===== src/rtl/hilo_pkg.sv =====
// Shared definitions for the HI/LO multiply/divide unit: op codes, engine states
// and the op-code width used by the decoder and the unit.
package hilo_pkg;

   localparam int HILO_OP_W = 3;

   typedef enum logic [HILO_OP_W-1:0] {
      HILO_NONE  = 3'd0,
      HILO_MULT  = 3'd1,
      HILO_MULTU = 3'd2,
      HILO_DIV   = 3'd3,
      HILO_DIVU  = 3'd4,
      HILO_MTHI  = 3'd5,
      HILO_MTLO  = 3'd6
   } hilo_op_e;

   typedef enum logic [1:0] {
      IDLE = 2'd0,
      MUL  = 2'd1,
      DIV  = 2'd2
   } hilo_state_e;

endpackage


===== src/rtl/div_iter.sv =====
// Radix-2 restoring divider core on unsigned magnitudes: one quotient bit per
// cycle for DATA_W cycles, then valid_o for one cycle with the final result.
module div_iter #(
   parameter int DATA_W = 32
) (
   input  logic              clk,
   input  logic              resetn,
   input  logic              start_i,
   input  logic              abort_i,
   input  logic [DATA_W-1:0] dividend_i,
   input  logic [DATA_W-1:0] divisor_i,
   output logic [DATA_W-1:0] quotient_o,
   output logic [DATA_W-1:0] remainder_o,
   output logic              valid_o
);

   localparam int CNT_W = $clog2(DATA_W + 1);

   logic [DATA_W-1:0] rem_q, rem_d;
   logic [DATA_W-1:0] quo_q, quo_d;
   logic [DATA_W-1:0] dvs_q, dvs_d;
   logic [CNT_W-1:0]  cnt_q, cnt_d;
   logic              run_q, run_d;
   logic [DATA_W:0]   shifted;
   logic [DATA_W-1:0] diff;
   logic              fits;
   logic              lastCycle;

   // The quotient register doubles as the dividend shift register, so each
   // iteration shifts its MSB into the partial remainder.
   always_comb begin
      shifted   = {rem_q, quo_q[DATA_W-1]};
      diff      = shifted[DATA_W-1:0] - dvs_q;
      fits      = (shifted >= {1'b0, dvs_q});
      lastCycle = run_q && (cnt_q == CNT_W'(DATA_W));
      rem_d     = rem_q;
      quo_d     = quo_q;
      dvs_d     = dvs_q;
      cnt_d     = cnt_q;
      run_d     = run_q;
      if (abort_i) begin
         run_d = 1'b0;
      end else if (start_i) begin
         rem_d = '0;
         quo_d = dividend_i;
         dvs_d = divisor_i;
         cnt_d = '0;
         run_d = 1'b1;
      end else if (run_q) begin
         if (lastCycle) begin
            run_d = 1'b0;
         end else begin
            cnt_d = cnt_q + 1'b1;
            quo_d = {quo_q[DATA_W-2:0], fits};
            rem_d = fits ? diff : shifted[DATA_W-1:0];
         end
      end
   end

   always_ff @(posedge clk or negedge resetn) begin
      if (!resetn) begin
         rem_q <= '0;
         quo_q <= '0;
         dvs_q <= '0;
         cnt_q <= '0;
         run_q <= 1'b0;
      end else begin
         rem_q <= rem_d;
         quo_q <= quo_d;
         dvs_q <= dvs_d;
         cnt_q <= cnt_d;
         run_q <= run_d;
      end
   end

   assign quotient_o  = quo_q;
   assign remainder_o = rem_q;
   assign valid_o     = lastCycle;

endmodule


===== src/rtl/hilo_muldiv_unit.sv =====
// HI/LO register file with a multi-cycle multiply/divide engine.
// Optional HILO_BYPASS_EN forwards the value being written onto hi_out/lo_out.
module hilo_muldiv_unit
   import hilo_pkg::*;
#(
   parameter int DATA_W  = 32,
   parameter int MUL_LAT = 2
) (
   input  logic                 clk,
   input  logic                 resetn,
   input  logic                 op_valid,
   input  logic [HILO_OP_W-1:0] op,
   input  logic [DATA_W-1:0]    src_a,
   input  logic [DATA_W-1:0]    src_b,
   input  logic                 flush,
   output logic                 busy,
   output logic                 done,
   output logic [DATA_W-1:0]    hi_out,
   output logic [DATA_W-1:0]    lo_out
);

   localparam int CNT_W  = $clog2(MUL_LAT + 1);
   localparam int PROD_W = 2 * DATA_W;

   hilo_op_e          opCode;
   hilo_state_e       state_q, state_d;
   logic [CNT_W-1:0]  cnt_q, cnt_d;
   logic [DATA_W-1:0] hi_q, hi_d;
   logic [DATA_W-1:0] lo_q, lo_d;
   logic              busy_q;
   logic              accept;
   logic              mulSigned;
   logic [PROD_W-1:0] mulA, mulB;
   logic [PROD_W-1:0] mulPipe_q [MUL_LAT];
   logic              mulFinal;
   logic              divSigned;
   logic              divStart;
   logic              divAbort;
   logic              divValid;
   logic              aNeg, bNeg;
   logic [DATA_W-1:0] absA, absB;
   logic [DATA_W-1:0] divQuo, divRem;
   logic [DATA_W-1:0] quoFix, remFix;
   logic              divNegQ_q, divNegR_q, divZero_q;
   logic [DATA_W-1:0] divSrcA_q;

   assign opCode = hilo_op_e'(op);
   assign accept = op_valid && (state_q == IDLE) && !flush;

   assign mulSigned = (opCode == HILO_MULT);
   assign mulA = mulSigned ? {{DATA_W{src_a[DATA_W-1]}}, src_a} : {{DATA_W{1'b0}}, src_a};
   assign mulB = mulSigned ? {{DATA_W{src_b[DATA_W-1]}}, src_b} : {{DATA_W{1'b0}}, src_b};

   // Stage 0 captures the product of the presented operands every cycle; only
   // the entry that reaches the tail in the final MUL cycle is ever used.
   always_ff @(posedge clk or negedge resetn) begin
      if (!resetn) begin
         for (int i = 0; i < MUL_LAT; i++) mulPipe_q[i] <= '0;
      end else begin
         mulPipe_q[0] <= mulA * mulB;
         for (int i = 1; i < MUL_LAT; i++) mulPipe_q[i] <= mulPipe_q[i-1];
      end
   end

   assign divSigned = (opCode == HILO_DIV);
   assign aNeg      = divSigned && src_a[DATA_W-1];
   assign bNeg      = divSigned && src_b[DATA_W-1];
   assign absA      = aNeg ? (~src_a + 1'b1) : src_a;
   assign absB      = bNeg ? (~src_b + 1'b1) : src_b;
   assign divAbort  = (state_q == DIV) && flush;

   always_ff @(posedge clk or negedge resetn) begin
      if (!resetn) begin
         divNegQ_q <= 1'b0;
         divNegR_q <= 1'b0;
         divZero_q <= 1'b0;
         divSrcA_q <= '0;
      end else if (divStart) begin
         divNegQ_q <= aNeg ^ bNeg;
         divNegR_q <= aNeg;
         divZero_q <= (src_b == '0);
         divSrcA_q <= src_a;
      end
   end

   div_iter #(.DATA_W(DATA_W)) u_div_iter (
      .clk         (clk),
      .resetn      (resetn),
      .start_i     (divStart),
      .abort_i     (divAbort),
      .dividend_i  (absA),
      .divisor_i   (absB),
      .quotient_o  (divQuo),
      .remainder_o (divRem),
      .valid_o     (divValid)
   );

   // MIN / -1 needs no special case: |MIN| / 1 gives MIN, rem 0, positive sign.
   assign quoFix   = divNegQ_q ? (~divQuo + 1'b1) : divQuo;
   assign remFix   = divNegR_q ? (~divRem + 1'b1) : divRem;
   assign mulFinal = (state_q == MUL) && (cnt_q == CNT_W'(MUL_LAT));

   always_comb begin
      state_d  = state_q;
      cnt_d    = cnt_q;
      hi_d     = hi_q;
      lo_d     = lo_q;
      divStart = 1'b0;
      done     = 1'b0;
      case (state_q)
         IDLE: begin
            if (accept) begin
               case (opCode)
                  HILO_MULT, HILO_MULTU: begin
                     state_d = MUL;
                     cnt_d   = CNT_W'(1);
                  end
                  HILO_DIV, HILO_DIVU: begin
                     state_d  = DIV;
                     divStart = 1'b1;
                  end
                  HILO_MTHI: hi_d = src_a;
                  HILO_MTLO: lo_d = src_a;
                  default: ;
               endcase
            end
         end
         MUL: begin
            if (flush) begin
               state_d = IDLE;
               cnt_d   = '0;
            end else if (mulFinal) begin
               state_d = IDLE;
               cnt_d   = '0;
               hi_d    = mulPipe_q[MUL_LAT-1][PROD_W-1:DATA_W];
               lo_d    = mulPipe_q[MUL_LAT-1][DATA_W-1:0];
               done    = 1'b1;
            end else begin
               cnt_d = cnt_q + 1'b1;
            end
         end
         DIV: begin
            if (flush) begin
               state_d = IDLE;
            end else if (divValid) begin
               state_d = IDLE;
               hi_d    = divZero_q ? divSrcA_q : remFix;
               lo_d    = divZero_q ? '1 : quoFix;
               done    = 1'b1;
            end
         end
         default: state_d = IDLE;
      endcase
   end

   always_ff @(posedge clk or negedge resetn) begin
      if (!resetn) begin
         state_q <= IDLE;
         cnt_q   <= '0;
         hi_q    <= '0;
         lo_q    <= '0;
         busy_q  <= 1'b0;
      end else begin
         state_q <= state_d;
         cnt_q   <= cnt_d;
         hi_q    <= hi_d;
         lo_q    <= lo_d;
         busy_q  <= (state_d != IDLE);
      end
   end

   assign busy = busy_q;

`ifdef HILO_BYPASS_EN
   assign hi_out = hi_d;
   assign lo_out = lo_d;
`else
   assign hi_out = hi_q;
   assign lo_out = lo_q;
`endif

endmodule


===== config.mk =====
export PLATFORM = asap7
export DESIGN_NAME = hilo_muldiv_unit
export DESIGN_NICKNAME = d
export VERILOG_FILES = /design/src/rtl/hilo_pkg.sv /design/src/rtl/div_iter.sv /design/src/rtl/hilo_muldiv_unit.sv
export SDC_FILE = /design/constraint.sdc
export NUM_CORES = 2
export LEC_CHECK = 0
export BUFFER_PORTS_ARGS = -buffer_cell BUFx2_ASAP7_75t_R
export CAP_MARGIN = 20
export CORE_UTILIZATION = 50
export CORNER = TC
export CTS_BUF_LIST = BUFx4_ASAP7_75t_R
export CTS_CLUSTER_SIZE = 20
export DETAILED_ROUTE_END_ITERATION = 16
export PLACE_DENSITY = 0.67
export SLEW_MARGIN = 40
export SYNTH_ARGS = -nofsm -noshare
export SYNTH_HDL_FRONTEND = slang
export SYNTH_SLANG_ARGS = --single-unit

===== constraint.sdc =====
# times in ps, capacitances in fF
create_clock -name clk -period 3460 [get_ports clk]
set_input_delay 173 -clock clk [delete_from_list [all_inputs] [get_ports clk]]
set_output_delay 173 -clock clk [all_outputs]
set_load 2 [all_outputs]

==> results.cfg <==
[setup_path]
critPathMaxStageDelay_ps = 127
critical_path_required_ps = 3551
timing.critical_path.fanout_max = 37
critPathArrivalTime_ps = 1692
critPathSlowestCell = FAx1_ASAP7_75t_R
worstSetupStartpointType = primary input
worst_setup_path_end_kind = flip-flop
worstSetupPathType = primary input to flip-flop

[timing]
finalCriticalPeriod_ps = 1601
final_hold_viol_count = 0
timing_worst_slew_pin_value_ps = 216
grt_setup_unrepaired = no
final_critical_path_share_of_the_clock_period = 0.463
finalSetupTns_ps = 0
clock_tree_skew_after_final_layout_ps = 11.7
worst_slew_margin_rel = 0.325
final-setup-viol-count = 0
maxClockFrequency_mhz = 625
finalMaxSlewViolations = 0

[finish]
layout.nets = 9998
fin_cells = 9145
antenna-diode-count = 0
syn_to_final_growth_pct = 3.33
post_route_cells_drive_above_1_share = 0.343
layout.cell_area.non_filler_um2 = 996

[synth]
yosys.cell_types.count = 47
synthesized_area_fraction_occupied_by_xor_and_xnor_cells = 0.139
synthArstFlopShare = 1.00
synth-seq-area-share = 0.132
synth_compound_gate_area_share = 0.0973
adder_cell_fraction_of_synth_area = 0.290
synthesis.yosys.warnings = 1
syn_inst = 8491
post_synthesis_cell_area_um2 = 964
post_synth.cell_area_avg_um2 = 0.114
largest_family_of_logic_cells_by_synthesized_area = adder cells
synth-main-ff-cell = DFFASRHQNx1_ASAP7_75t_R
ys_ff_latch = 335
synth-simple-area-share = 0.196

[global_route]
pin_count_of_the_biggest_net_entering_global_routing = 109
grt-ovfl-total = 0
grt_pass1_vias = 63400
grt_usage = 0.151
grt_pass1_wl_um = 38800

[status]
outcome = completed

[min_path]
worst_hold_path_type = flip-flop to flip-flop

[detailed_routing]
route.detailed.vias_per_inst = 7.47
routed_vias = 68300
drtAntennaViolNets = 0
detail_route.drc_violations = 0
drt_iter0_markers = 1731
drt-wirelength-per-cell_um = 2.89
first_pass_iters = 5
detail_route.wirelength_um = 26400

[placed_design]
dpl.cell_count = 9025
placedInstanceArea_um2 = 980
place_congestion = 0.649
place.detailed.hpwl_um = 21100
io_buffers = 136

[clock_tree]
cts.hold.buffers_added = 0
ctsResizeCount = 0
cts_root_buf = BUFx4_ASAP7_75t_R
clk-insertion-delay-late_ps = 113
clkTransAtPathRegs_ps = 20
cts-root-to-sink-buffers = 3
cts_tree = built
cts_post_setup_buffers_inserted = 0
clkSinkCount = 335
cts-htree-levels = 2
cts_made_buffers = 54

[die]
die_area_mm2 = 0.00211
die-width_um = 45.9
start_util = 0.503
core.rowCount = 162
vertical_die_dimension_um = 45.9
core_area_mm2 = 0.00192
ioPinCount = 137

[flow_run]
max_cap_violations = 0
## kinds of logic (layout without fill, tap and decap cells)
group | after synthesis | after routing
other | 1 | 335
and+or+nand+nor | 2119 | 2119
AOI/OAI and AO/OA | 843 | 843
buffers and inverters | 2907 | 2821
DFF | 335 | 335
xor gates and xnor gates | 837 | 837
adders and majority gates | 1449 | 1449
## stage by stage
step,util,hold slack [ps],setup slack [ps]
after floorplan,-,46.6,1798
after global placement,0.509,46.8,1778
after detailed placement,0.511,46.9,1777
after CTS,0.516,35.2,1891
after global routing,0.519,35.6,1832
final,0.519,38.1,1859
## final timing paths
check | from | end | slack, ps | cells past startpoint
worst max-delay path | op[2] | mulPipe_q[127] | 1859 | 35
worst min-delay path | mulPipe_q[65] | mulPipe_q[1] | 38 | 1
worst max register to register | u_div_iter.remainder_o[0] | u_div_iter.remainder_o[27] | 2674 | 18
worst min register to register | mulPipe_q[65] | mulPipe_q[1] | 38 | 1
max in group asynchronous | resetn | u_div_iter.dvs_q[10] | 3154 | 6
min in group asynchronous | resetn | u_div_iter.quotient_o[23] | 55 | 1
## flip-flops by register name, indices dropped and copies added (netlist names)
signal,flops
u_div_iter.quotient_o,32
divNegQ_q,1
cnt_q,2
u_div_iter.run_q,1
hi_out,32
u_div_iter.remainder_o,32
mulPipe_q,128
u_div_iter.cnt_q,6
u_div_iter.dvs_q,32
lo_out,32
busy,1
state_q,2
divNegR_q,1
divSrcA_q,32
divZero_q,1
## worst max-delay path, delay by kind of cell
kind | cells | cell delay, ps
simple gates | 8 | 280
buf+inv | 12 | 365
xor+xnor | 2 | 94
compound gates | 4 | 116
fa+ha+maj | 9 | 606
## cell usage after synthesis (all sizes together), types with 34 or more instances
master / instances / share of area
AO21: 234 / 0.021
OA211: 72 / 0.0087
BUF: 452 / 0.034
NAND2: 335 / 0.030
NOR2: 206 / 0.019
XOR2: 257 / 0.043
AND2: 1141 / 0.10
FA: 1229 / 0.26
MAJ: 220 / 0.030
XNOR2: 580 / 0.097
OR3: 107 / 0.0097
OAI21: 78 / 0.0094
OR2: 100 / 0.0091
DFFASRHQN: 335 / 0.13
AOI21: 82 / 0.0099
AND3: 148 / 0.013
AO221: 43 / 0.0065
AO32: 34 / 0.0041
INV: 2455 / 0.11
OA21: 209 / 0.022
## cell usage in the layout (no fill, tap or decap), types with 148 or more instances in the layout
| master | count |
|---|---|
| MAJx2_ASAP7_75t_R | 220 |
| TIEHIx1_ASAP7_75t_R | 335 |
| NOR2x1_ASAP7_75t_R | 206 |
| AO21x1_ASAP7_75t_R | 231 |
| OA21x2_ASAP7_75t_R | 209 |
| FAx1_ASAP7_75t_R | 1229 |
| XNOR2x2_ASAP7_75t_R | 575 |
| AND3x1_ASAP7_75t_R | 148 |
| DFFASRHQNx1_ASAP7_75t_R | 335 |
| XOR2x2_ASAP7_75t_R | 257 |
| AND2x2_ASAP7_75t_R | 1141 |
| NAND2x1_ASAP7_75t_R | 334 |
| INVx1_ASAP7_75t_R | 2454 |
## cell type report
class | instances | area, um^2
clock buffers | 75 | 7.65
clock inverters | 22 | 1.66
fillers | 10200 | 922
inverters | 2455 | 107
multi-input cells | 5248 | 696
flip-flops and latches | 335 | 127
well taps | 406 | 11.8
tie cells | 335 | 14.7
repair buffers | 269 | 29.5
## layer usage
layer,wire length (um),global-route usage
M2,7640,0.329
M3,13300,0.319
M4,4530,0.0598
M5,854,0.0299
M6,21,0.000878
M7,0,0
Power is left out: the tool's default activity adds up to more than one toggle a clock period on the data nets, which glitch-free logic cannot reach.
